**src/rtl/htif_host_responder.sv**
```systemverilog
// Host-side tohost/fromhost mailbox responder: decodes tohost words, services
// console putchar through a byte FIFO, answers with fromhost words and latches
// the program exit code.
module htif_host_responder #(
  parameter int unsigned ACK_DELAY  = 4,
  parameter int unsigned FIFO_DEPTH = 8
) (
  input  logic        clock,
  input  logic        reset,
  input  logic        tohost_valid,
  input  logic [63:0] tohost_data,
  output logic        tohost_ready,
  output logic        fromhost_valid,
  output logic [63:0] fromhost_data,
  input  logic        fromhost_ready,
  output logic        char_valid,
  output logic [7:0]  char_data,
  input  logic        char_ready,
  output logic        done,
  output logic [62:0] exit_code,
  output logic        err_unknown
);

  localparam int unsigned PtrW = $clog2(FIFO_DEPTH);
  localparam int unsigned DlyW = (ACK_DELAY > 0) ? $clog2(ACK_DELAY + 1) : 1;

  typedef enum logic [2:0] {
    StIdle, StDecode, StDelay, StResp, StDrain, StHalt
  } state_e;

  state_e             state_q, state_d;
  logic [63:0]        word_q, word_d;
  logic [47:0]        resp_q, resp_d;
  logic [DlyW-1:0]    dly_q, dly_d;
  logic [62:0]        exit_q, exit_d;
  logic               err_q, err_d;

  logic [7:0]         mem_q [FIFO_DEPTH];
  logic [PtrW-1:0]    wr_ptr_q, rd_ptr_q;
  logic [PtrW:0]      count_q;

  logic               push, pop, ack;
  logic               fifo_full, fifo_empty;
  logic               is_exit, is_putc, is_getc;
  logic [7:0]         dev, cmd;

  assign dev        = word_q[63:56];
  assign cmd        = word_q[55:48];
  assign is_exit    = word_q[0] && (dev == 8'd0) && (cmd == 8'd0);
  assign is_putc    = (dev == 8'd1) && (cmd == 8'd1);
  assign is_getc    = (dev == 8'd1) && (cmd == 8'd0);
  assign fifo_empty = (count_q == '0);
  assign fifo_full  = (count_q == (PtrW+1)'(FIFO_DEPTH));
  assign pop        = char_ready && !fifo_empty;

  // Next-state and decode logic for the mailbox FSM.
  always_comb begin
    state_d = state_q;
    word_d  = word_q;
    resp_d  = resp_q;
    dly_d   = dly_q;
    exit_d  = exit_q;
    err_d   = err_q;
    push    = 1'b0;
    ack     = 1'b0;
    unique case (state_q)
      StIdle: begin
        // A zero word is a no-op poll: accepted and dropped.
        if (tohost_valid && (tohost_data != 64'd0)) begin
          word_d  = tohost_data;
          state_d = StDecode;
        end
      end
      StDecode: begin
        if (is_exit) begin
          exit_d  = word_q[63:1];
          state_d = StDrain;
        end else if (is_putc) begin
          // Stall here while the FIFO is full.
          if (!fifo_full) begin
            push   = 1'b1;
            resp_d = 48'd0;
            ack    = 1'b1;
          end
        end else if (is_getc) begin
          resp_d = '1;  // EOF: no input source behind the console
          ack    = 1'b1;
        end else begin
          err_d  = 1'b1;
          resp_d = 48'd1;
          ack    = 1'b1;
        end
        if (ack) begin
          dly_d   = DlyW'(ACK_DELAY);
          state_d = (ACK_DELAY == 0) ? StResp : StDelay;
        end
      end
      StDelay: begin
        if (dly_q <= DlyW'(1)) state_d = StResp;
        else                   dly_d   = dly_q - DlyW'(1);
      end
      StResp: begin
        if (fromhost_ready) state_d = StIdle;
      end
      StDrain: begin
        if (fifo_empty) state_d = StHalt;
      end
      StHalt:  state_d = StHalt;
      default: state_d = StIdle;
    endcase
  end

  // Control state registers with synchronous active-low reset.
  always_ff @(posedge clock) begin
    if (!reset) begin
      state_q <= StIdle;
      word_q  <= '0;
      resp_q  <= '0;
      dly_q   <= '0;
      exit_q  <= '0;
      err_q   <= 1'b0;
    end else begin
      state_q <= state_d;
      word_q  <= word_d;
      resp_q  <= resp_d;
      dly_q   <= dly_d;
      exit_q  <= exit_d;
      err_q   <= err_d;
    end
  end

  // FIFO pointers and occupancy; the count has one extra bit to tell full from empty.
  always_ff @(posedge clock) begin
    if (!reset) begin
      wr_ptr_q <= '0;
      rd_ptr_q <= '0;
      count_q  <= '0;
    end else begin
      if (push) wr_ptr_q <= wr_ptr_q + 1'b1;
      if (pop)  rd_ptr_q <= rd_ptr_q + 1'b1;
      case ({push, pop})
        2'b10:   count_q <= count_q + 1'b1;
        2'b01:   count_q <= count_q - 1'b1;
        default: count_q <= count_q;
      endcase
    end
  end

  // FIFO storage; contents are only visible while occupied, so no reset is needed.
  always_ff @(posedge clock) begin
    if (push) mem_q[wr_ptr_q] <= word_q[7:0];
  end

  assign tohost_ready   = (state_q == StIdle);
  assign fromhost_valid = (state_q == StResp);
  assign fromhost_data  = fromhost_valid ? {word_q[63:48], resp_q} : 64'd0;
  assign char_valid     = !fifo_empty;
  assign char_data      = fifo_empty ? 8'd0 : mem_q[rd_ptr_q];
  assign done           = (state_q == StHalt);
  assign exit_code      = exit_q;
  assign err_unknown    = err_q;

endmodule
```
**config.mk**
```make
export PLATFORM = asap7
export DESIGN_NAME = htif_host_responder
export DESIGN_NICKNAME = d
export VERILOG_FILES = /design/src/rtl/htif_host_responder.sv
export SDC_FILE = /design/constraint.sdc
export NUM_CORES = 1
export LEC_CHECK = 0
export BUFFER_PORTS_ARGS = -buffer_cell BUFx4_ASAP7_75t_R
export CORE_AREA = 3 3 22.3 17.7
export CORNER = TC
export CTS_CLUSTER_DIAMETER = 25
export CTS_CLUSTER_SIZE = 24
export DETAILED_ROUTE_END_ITERATION = 16
export DIE_AREA = 0 0 25.3 20.7
export HOLD_SLACK_MARGIN = 6.0
export MAX_ROUTING_LAYER = M5
export PLACE_DENSITY = 0.82
export SLEW_MARGIN = 20
export SYNTH_ARGS = -nofsm -noshare
export SYNTH_HDL_FRONTEND = slang
export SYNTH_SLANG_ARGS = --single-unit
```
**constraint.sdc**
```tcl
# times in ps, capacitances in fF
create_clock -name clock -period 457 [get_ports clock]
set_clock_uncertainty 15 [all_clocks]
set_input_delay 91.4 -clock clock [delete_from_list [all_inputs] [get_ports clock]]
set_output_delay 91.4 -clock clock [all_outputs]
set_load 0.5 [all_outputs]
```
# Word-level counts from Yosys, hierarchy flattened
# Memory sizes are Yosys's and may differ from the RTL's. A register that Yosys moved wholly into a read port is not among the register bits.
# Index checks and enable logic that the tools add are counted.
[word_totals]
ff_bits = 192
ram_bits = 64
in_bits = 69
out_inout_bits = 140
wordCells = 84
mem_count = 1
[op_classes]
add_sub_neg = 5
order_cmp = 1
n_eq_ne = 18
mux = 27
bitwise = 3
reduce_logical = 20
[memory_table]
columns = ["memory", "depth", "width", "read_ports", "rd_clocked_by_memory_dff", "wr", "line_no", "text"]
rows = [
  ["mem_q", 8, 8, 1, 1, 1, "38", "logic [7:0] mem_q [FIFO_DEPTH];"],
]
[op_table]
columns = ["operator", "n"]
rows = [
  ["$mux W48", 3],
  ["$mux W64", 1],
  ["$reduce_bool A64 Y1", 1],
  ["$mux W3", 10],
  ["$pmux W3 S6", 1],
  ["$eq A8 B1 Y1 const B", 2],
  ["$logic_not A8 Y1", 2],
  ["$ne A2 B2 Y1 const B", 5],
  ["$mux W1", 9],
  ["$mux W8", 1],
  ["$pmux W4 S2", 1],
  ["$add A3 B1 Y3 const B", 2],
  ["$eq A3 B2 Y1 const B", 2],
  ["$eq A3 B3 Y1 const B", 2],
  ["$logic_and A1 B1 Y1", 6],
  ["$pmux W3 S2", 1],
  ["$reduce_and A3 Y1", 2],
  ["$reduce_and A5 Y1", 1],
  ["$add A4 B1 Y4 const B", 1],
  ["$eq A4 B4 Y1 const B", 1],
  ["$logic_not A4 Y1", 1],
  ["$ne A2 B1 Y1 const B", 2],
  ["$reduce_and A2 Y1", 2],
  ["$reduce_and A4 Y1", 1],
  ["11 further kinds", 14],
]

# Logic depth before layout (Yosys ltp)
# Gate-level depths: netlist of run 1.
[logic_depth]
depth_word = 7
mapped_depth = 11
ltp_nobuf = 11

# Worst setup path before layout of run 1
# No wires, ideal clock.
[synth_path]
kind = "register to output"
from = "register state_q[2]"
to = "output fromhost_data[10]"
arrival_time_ps = 348.3
required_ps = 350.6
setup_slack_ps = 2.3
stages_incl_launch_ff = 7
n_path_buf = 3
path_cell_list = "DFFHQNx1 -> INVx1 -> OR3x1 -> BUFx2 -> BUFx2 -> NOR2x1 -> BUFx2"
[synth_via]
elab_chain_cells = 2
[synth_rtl]
columns = ["item", "line_no", "text"]
rows = [
  ["start, declared", "31", "state_e state_q, state_d;"],
  ["start signal, assigned", "116", "state_q <= StIdle;"],
  ["start signal, assigned", "123", "state_q <= state_d;"],
  ["$eq A3 B2 Y1", "155", "assign fromhost_valid = (state_q == StResp);"],
  ["$mux W64", "156", "assign fromhost_data = fromhost_valid ? {word_q[63:48], resp_q} : 64'd0;"],
  ["end, declared", "14", "output logic [63:0] fromhost_data,"],
]
# No other way between the ends.

==> summary.txt, run 1 <==
Drt
  • Routed vias/inst: ~7.3
  • Drt total wl: 3340 microns
  • Remaining antenna violation count: 0
  • Via count: 9,721
  • Initial DRC count: 250
  • DRC errors left: 0
  • Wire length per cell: 2.50 microns
  • Initial DRT Pass Iterations: 4

Finish
  • Multi-input combinational cell area: around 60 sq um
  • Layout cell share with drive strength beyond 1: between 30 and 40%
  • Final net count: 1,298
  • Fillers: 1,344
  • Area added between synthesis and finish: 13.5%
  • Diodes inserted: 0
  • FF+latch area: 62.1 sq um

Job
  • Max-cap violations: 0

Synth
  • Sequential area share after synthesis: 44.4%
  • Post-synthesis simple-gate area fraction: between 20% and 30%
  • Synth Instances: 1,106
  • Syn Area/Cell: 0.126 sq um
  • FF+latch count, synth: 213
  • Syn_nets: around 1,200
  • Yosys warns: 1
  • Synthesized area: 140 sq um
  • Adder-Cell Fraction of Synth Area: 0.146%
  • Cell variety after synth: 31
  • XOR/XNOR share of the synthesized area: 0.688%
  • Compound-Gate Fraction of Synth Area: about 22%
  • Largest family of logic cells by synthesized area: compound AO/OA/AOI/OAI gates

Worst hold path
  • Worst Hold Class: in2reg
  • Worst Hold Launch: tohost_data[29]
  • Hold-critical path endpoint: word_q[29]
  • Hold depth: 2

Timing
  • Setup ws final: 7.16 ps
  • Setup TNS: 0 ps
  • Worst slew margin: approximately 52%
  • Max Transition Viols Final: 0
  • Fmax: around 2200 MHz
  • RSZ-0062 raised after global routing: false
  • Slew @ Worst Pin: 153 ps
  • Fin crit period: 450 ps
  • # setup viols final: 0
  • Final Cycle Share: between 90% and 100%
  • Final hold violation count: 0

Floorplan
  • Core area: 275 sq um
  • FP Rows: 53
  • Chip width: 25.3 microns
  • Initial Utilization: about half
  • IO Count: 209
  • Die Height: about 21 microns
  • Die ar.: 524 sq um

Worst setup path
  • Crit Path Category: reg2out
  • CP arrival: 343 ps
  • Worst Path Required: 351 ps
  • Crit path max fanout: 64
  • FF-to-FF End: count_q[2]
  • Startpoint types: register
  • Crit end category: output port
  • Flop2flop setup slack: 50 ps
  • Reg2reg start: word_q[53]
  • Reg2reg path depth: 11

Place
  • Worst slack at placement: 51.0 ps
  • HPWL Detailed: between 2000 and 3000 microns
  • # port buffers: 208
  • Placer Congestion: ~0.59

Clock network
  • CTS Buffer Depth: 3
  • Skew-Pair Late Insertion Delay: just under 90 ps
  • CTS tree: done
  • # H-tree levels: 1
  • Root buf cell: BUFx4
  • Clk sinks: approximately 210
  • Worst-path clk slew: 28 ps
  • CTS Buf Count: 12

Pwr
  • Tot Pwr: around 1.4 mW
  • Worst vdd ir: 3.09 mV
  • Leakage power: approximately 170 nW
  • Pwr/cell area: ~8600 nW/um^2

GRT
  • Largest net degree at the start of global routing: 79
  • GRT Residual Overflow: 0
  • Gr usage total: 9.54%
  • Vias in the first global route: 8,578
  • First-pass GRT wire length: 4960 microns

Status
  • Outcome: completed
-- Yosys cell counts --
cell type  count  area (sq um)
AND2x2        14          1.22
AOI211x1       1         0.175
OR3x1         23          2.01
NOR3x1         2         0.321
AND5x2         1         0.292
BUFx12f        4          1.05
BUFx4f         1         0.117
BUFx3         11         0.962
AND3x1        41          3.59
OA21x2        70          7.14
BUFx2        102          7.44
OA211x2      146          17.0
OAI21x1        2         0.233
DFFHQNx1     213          62.1
AND4x1         5         0.510
AO21x1        53          4.64
AO211x2        1         0.233
OR2x2          3         0.262
NOR2x1        27          2.36
XNOR2x2        4         0.642
BUFx6f         5         0.729
OA31x2         1         0.219
NAND3x1        2         0.321
NAND2x1      168          14.7
OR4x1         23          2.35
FAx1           1         0.204
AND5x1         4         0.467
XOR2x2         2         0.321
INVx1        169          7.39
OR5x1          3         0.350
AOI21x1        4         0.467
-- kinds of logic (layout without fill, tap and decap cells) --
group           after synthesis  in the layout
xor+xnor                      6              6
fa+ha+maj                     1              1
simple gates                316            316
buf+inv                     292            417
compound gates              278            278
flops                       213            213
-- flip-flops by register name, summed over array words and instances, names as in the netlist, named ones only --
signal / cells
mem_q: 64
word_q: 64
exit_code: 63
count_q: 4
dly_q: 3
rd_ptr_q: 3
state_q: 3
wr_ptr_q: 3
resp_q: 2
err_unknown: 1
-- final cells by class --
cell class / instances / share of cell area (%)
Clock buffer: 17 / 1.56
Inverter: 169 / 4.66
Multi-Input combinational cell: 601 / 37.8
Sequential cell: 213 / 39.2
Tap cell: 106 / 1.95
Timing Repair Buffer: 231 / 14.8
-- worst max path at each step --
stage / startpoint / to / slack (ps) / cells after the start
2_1_floorplan: state_q[2] / fromhost_data[10] / 2 / 6
3_3_place_gp: word_q[53] / count_q[2] / 58 / 11
3_5_place_dp: word_q[53] / count_q[2] / 51 / 11
4_1_cts: register / char_data[4] / 2 / 6
5_1_grt: register / char_data[4] / 2 / 6
6_report: register / char_data[6] / 7 / 5
-- worst max-delay path, stage by stage (launching register included) --
cell and delay [ps]:
DFFHQNx2 63, BUFx10 35, OA211x2 54, OR3x1 29
AND3x1 20, BUFx4 27
-- layout by cell type, fill, tap and decap left out, types with 10 or more instances in the layout --
| cell type | count |
|---|---|
| DFFHQNx1 | 212 |
| OR3x1 | 23 |
| OA21x2 | 70 |
| OA211x2 | 146 |
| BUFx4 | 211 |
| AO21x1 | 53 |
| BUFx8 | 10 |
| INVx1 | 169 |
| AND3x1 | 41 |
| NOR2x1 | 27 |
| NAND2x1 | 168 |
| AND2x2 | 14 |
| BUFx3 | 20 |
| OR4x1 | 23 |
-- where the power goes --
group          switching, mW  total, mW  internal (mW)
Combinational          0.211      0.431          0.220
Sequential            0.0439      0.674          0.630
Clock                  0.163      0.266          0.103
Total                  0.417       1.37          0.953
-- layer usage --
metal  up-vias  wire, microns  track usage, %
M3         605           1400            12.7
M1        3844              -               -
M4         133            453            3.71
M5           0            194            2.41
M6           0              0               -
M7           -              0               -
M2        5139           1290            17.2
-- stage by stage --
step           hold slack, ps  utilization, %  area (sq um)  cells
2_1_floorplan            36.9               -           140   1106
3_3_place_gp             40.9            56.8           156   1320
3_5_place_dp             40.9            56.8           156   1320
4_1_cts                  21.4            57.7           159   1337
5_1_grt                  17.7            57.7           159   1337
6_report                 23.6            57.7           159   1337
-- what timing repair did --
item,CTS,global route
hold buffers,0,0
gates resized for setup,0,2
setup buffers,0,0
endpoints found under the hold margin,0,0
endpoints found under the setup margin,0,8
No activity file was read; power rests on OpenSTA's default activity.
==> run 2: changes to the inputs <==
CORE_AREA = 3 3 21.4 17   (was 3 3 22.3 17.7)
DIE_AREA = 0 0 24.4 20   (was 0 0 25.3 20.7)
PLACE_DENSITY = 0.85   (was 0.82)
clock period = 490 ps   (was 457 ps; I/O delays follow)
==> run 2 against run 1 <==
Effect of this change:
- sequential cell count is the same
- critical path depth unchanged
- final cell count down 1.2%
- sequential power shrank 6.8%
- via count is 0.48% lower
- setup slack gained 14 ps
- non-clock buffer count decreased by 10
- largest cell class unchanged
- largest power group unchanged
==> summary.txt, run 2 (same netlist as run 1, synthesis figures left out) <==
Status
  • Outcome: completed

Clock network
  • Clk sinks: 213
  • CTS tree: done
  • Skew-Pair Late Insertion Delay: 88 ps
  • Resized cells post-CTS: 0
  • # H-tree levels: 1
  • Root buf cell: BUFx4
  • CTS Buffer Depth: 3
  • CTS Buf Count: 12
  • Worst-path clk slew: around 27 ps
  • Post-CTS Setup Bufs: 0
  • CTS Hold Bufs: 0

Place
  • HPWL Detailed: 2470 microns
  • Area after DPL: 155 sq um
  • # port buffers: 208
  • Placer Congestion: 0.596

Worst setup path
  • Startpoint types: register
  • Worst Path Required: 377 ps
  • Slowest Stage Delay on Critical Path: 63 ps
  • Crit end category: output port
  • Worst-path cell with the longest stage delay: DFFHQNx2
  • Flop2flop setup slack: 71 ps
  • Reg2reg start: word_q[54]
  • WP depth: 5
  • Crit path max-delay family: flip-flops
  • CP endpoint: char_data[2]
  • Reg2reg path depth: 11
  • Worst-path cell chain: BUFx6f, OA211x2, OR3x1, AND3x1, BUFx4
  • FF-to-FF End: count_q[2]
  • Crit path max fanout: 64
  • CP arrival: 356 ps
  • Crit Path Category: reg2out
  • WP buf/inv: 2

Drt
  • Wire length per cell: 2.47 microns
  • DRT M2 WL: 1260 microns
  • M4 WL: 404 microns
  • Drt total wl: 3260 microns
  • DR WL M3: around 1400 microns
  • Via count: between 9,000 and 10,000
  • Routed vias/inst: 7.32
  • Remaining antenna violation count: 0
  • DRC errors left: 0
  • Initial DRC count: roughly 280
  • Initial DRT Pass Iterations: 4

Timing
  • Setup TNS: 0 ps
  • Final Cycle Share: between 90% and 100%
  • Final hold violation count: 0
  • RSZ-0062 raised after global routing: false
  • Fmax: around 2100 MHz
  • Max Transition Viols Final: 0
  • # setup viols final: 0
  • Worst slew margin: 35.0%
  • Fin crit period: between 400 and 500 ps
  • Slew @ Worst Pin: 208 ps

Worst hold path
  • Worst Hold Class: in2reg

Floorplan
  • Die Height: ~20 microns
  • Die ar.: 488 sq um
  • IO Count: 209
  • Core area: 248 sq um
  • FP Rows: 50
  • Chip width: 24.4 microns
  • Initial Utilization: between 50% and 60%

GRT
  • Vias in the first global route: approximately 8,600
  • Gr usage total: roughly a tenth
  • GRT Residual Overflow: 0
  • Largest net degree at the start of global routing: 129
  • First-pass GRT wire length: slightly below 5000 microns

Finish
  • Layout cell share with drive strength beyond 1: 39.4%
  • Area added between synthesis and finish: 12.6%
  • Most frequent cells in the layout: 212 x DFFHQNx1, 211 x BUFx4, 169 x INVx1
  • Finished Cell Area: about 160 sq um
  • Most common cell after layout, fill and taps aside: DFFHQNx1
  • Diodes inserted: 0
  • Final net count: 1,288

Pwr
  • Leakage power: between 150 and 200 nW
  • Worst vdd ir: 2.57 mV
  • Pwr/cell area: 8070 nW/um^2

Job
  • Max-cap violations: 0
run 2: worst min path at each step:
stage                    startpoint          end  slack, ps  cells after the start
floorplan               err_unknown  err_unknown         37                      1
global placement        err_unknown  err_unknown         39                      1
detailed placement      err_unknown  err_unknown         39                      1
CTS                 tohost_data[35]   word_q[35]         28                      2
global route        tohost_data[44]   word_q[44]         23                      2
finish              tohost_data[43]   word_q[43]         29                      2
run 2: layout make-up:
| class | count | area [sq um] |
|---|---|---|
| Clock buffer | 17 | 2.48 |
| Fill cell | 1243 | 90.4 |
| Inverter | 169 | 7.39 |
| Multi-Input combinational cell | 601 | 60.1 |
| Sequential cell | 213 | 62.1 |
| Tap cell | 100 | 2.92 |
| Timing Repair Buffer | 221 | 22.5 |
run 2: through the flow:
stage / setup WS [ps] / util (%) / hold WS (ps) / power [mW] / cells
global route: 16.7 / 63.5 / 22.9 / 1.31 / 1321
global placement: 78.1 / 62.5 / 38.8 / 1.04 / 1304
finish: 21.0 / 63.5 / 29.3 / 1.27 / 1321
floorplan: 28.7 / - / 36.9 / 0.944 / 1106
detailed placement: 71.9 / 62.5 / 39.1 / 1.05 / 1304
CTS: 31.3 / 63.5 / 28.1 / 1.28 / 1321
run 2: layer usage:
layer / part of all wire (%) / vias to the layer above / GRT usage [%]
M1: - / 3824 / -
M2: 39 / 5067 / 17.3
M3: 42 / 620 / 13.7
M4: 12 / 163 / 3.46
M5: 7.2 / 0 / 3.03
M6: 0 / 0 / -
M7: 0 / - / -
run 2: power breakdown:
part / internal (mW) / leakage (nW) / switching, mW / total, mW
logic: 0.201 / 116 / 0.194 / 0.396
registers: 0.587 / 46.8 / 0.0406 / 0.628
clock network: 0.0961 / 3.26 / 0.152 / 0.248
total: 0.885 / 166 / 0.387 / 1.27
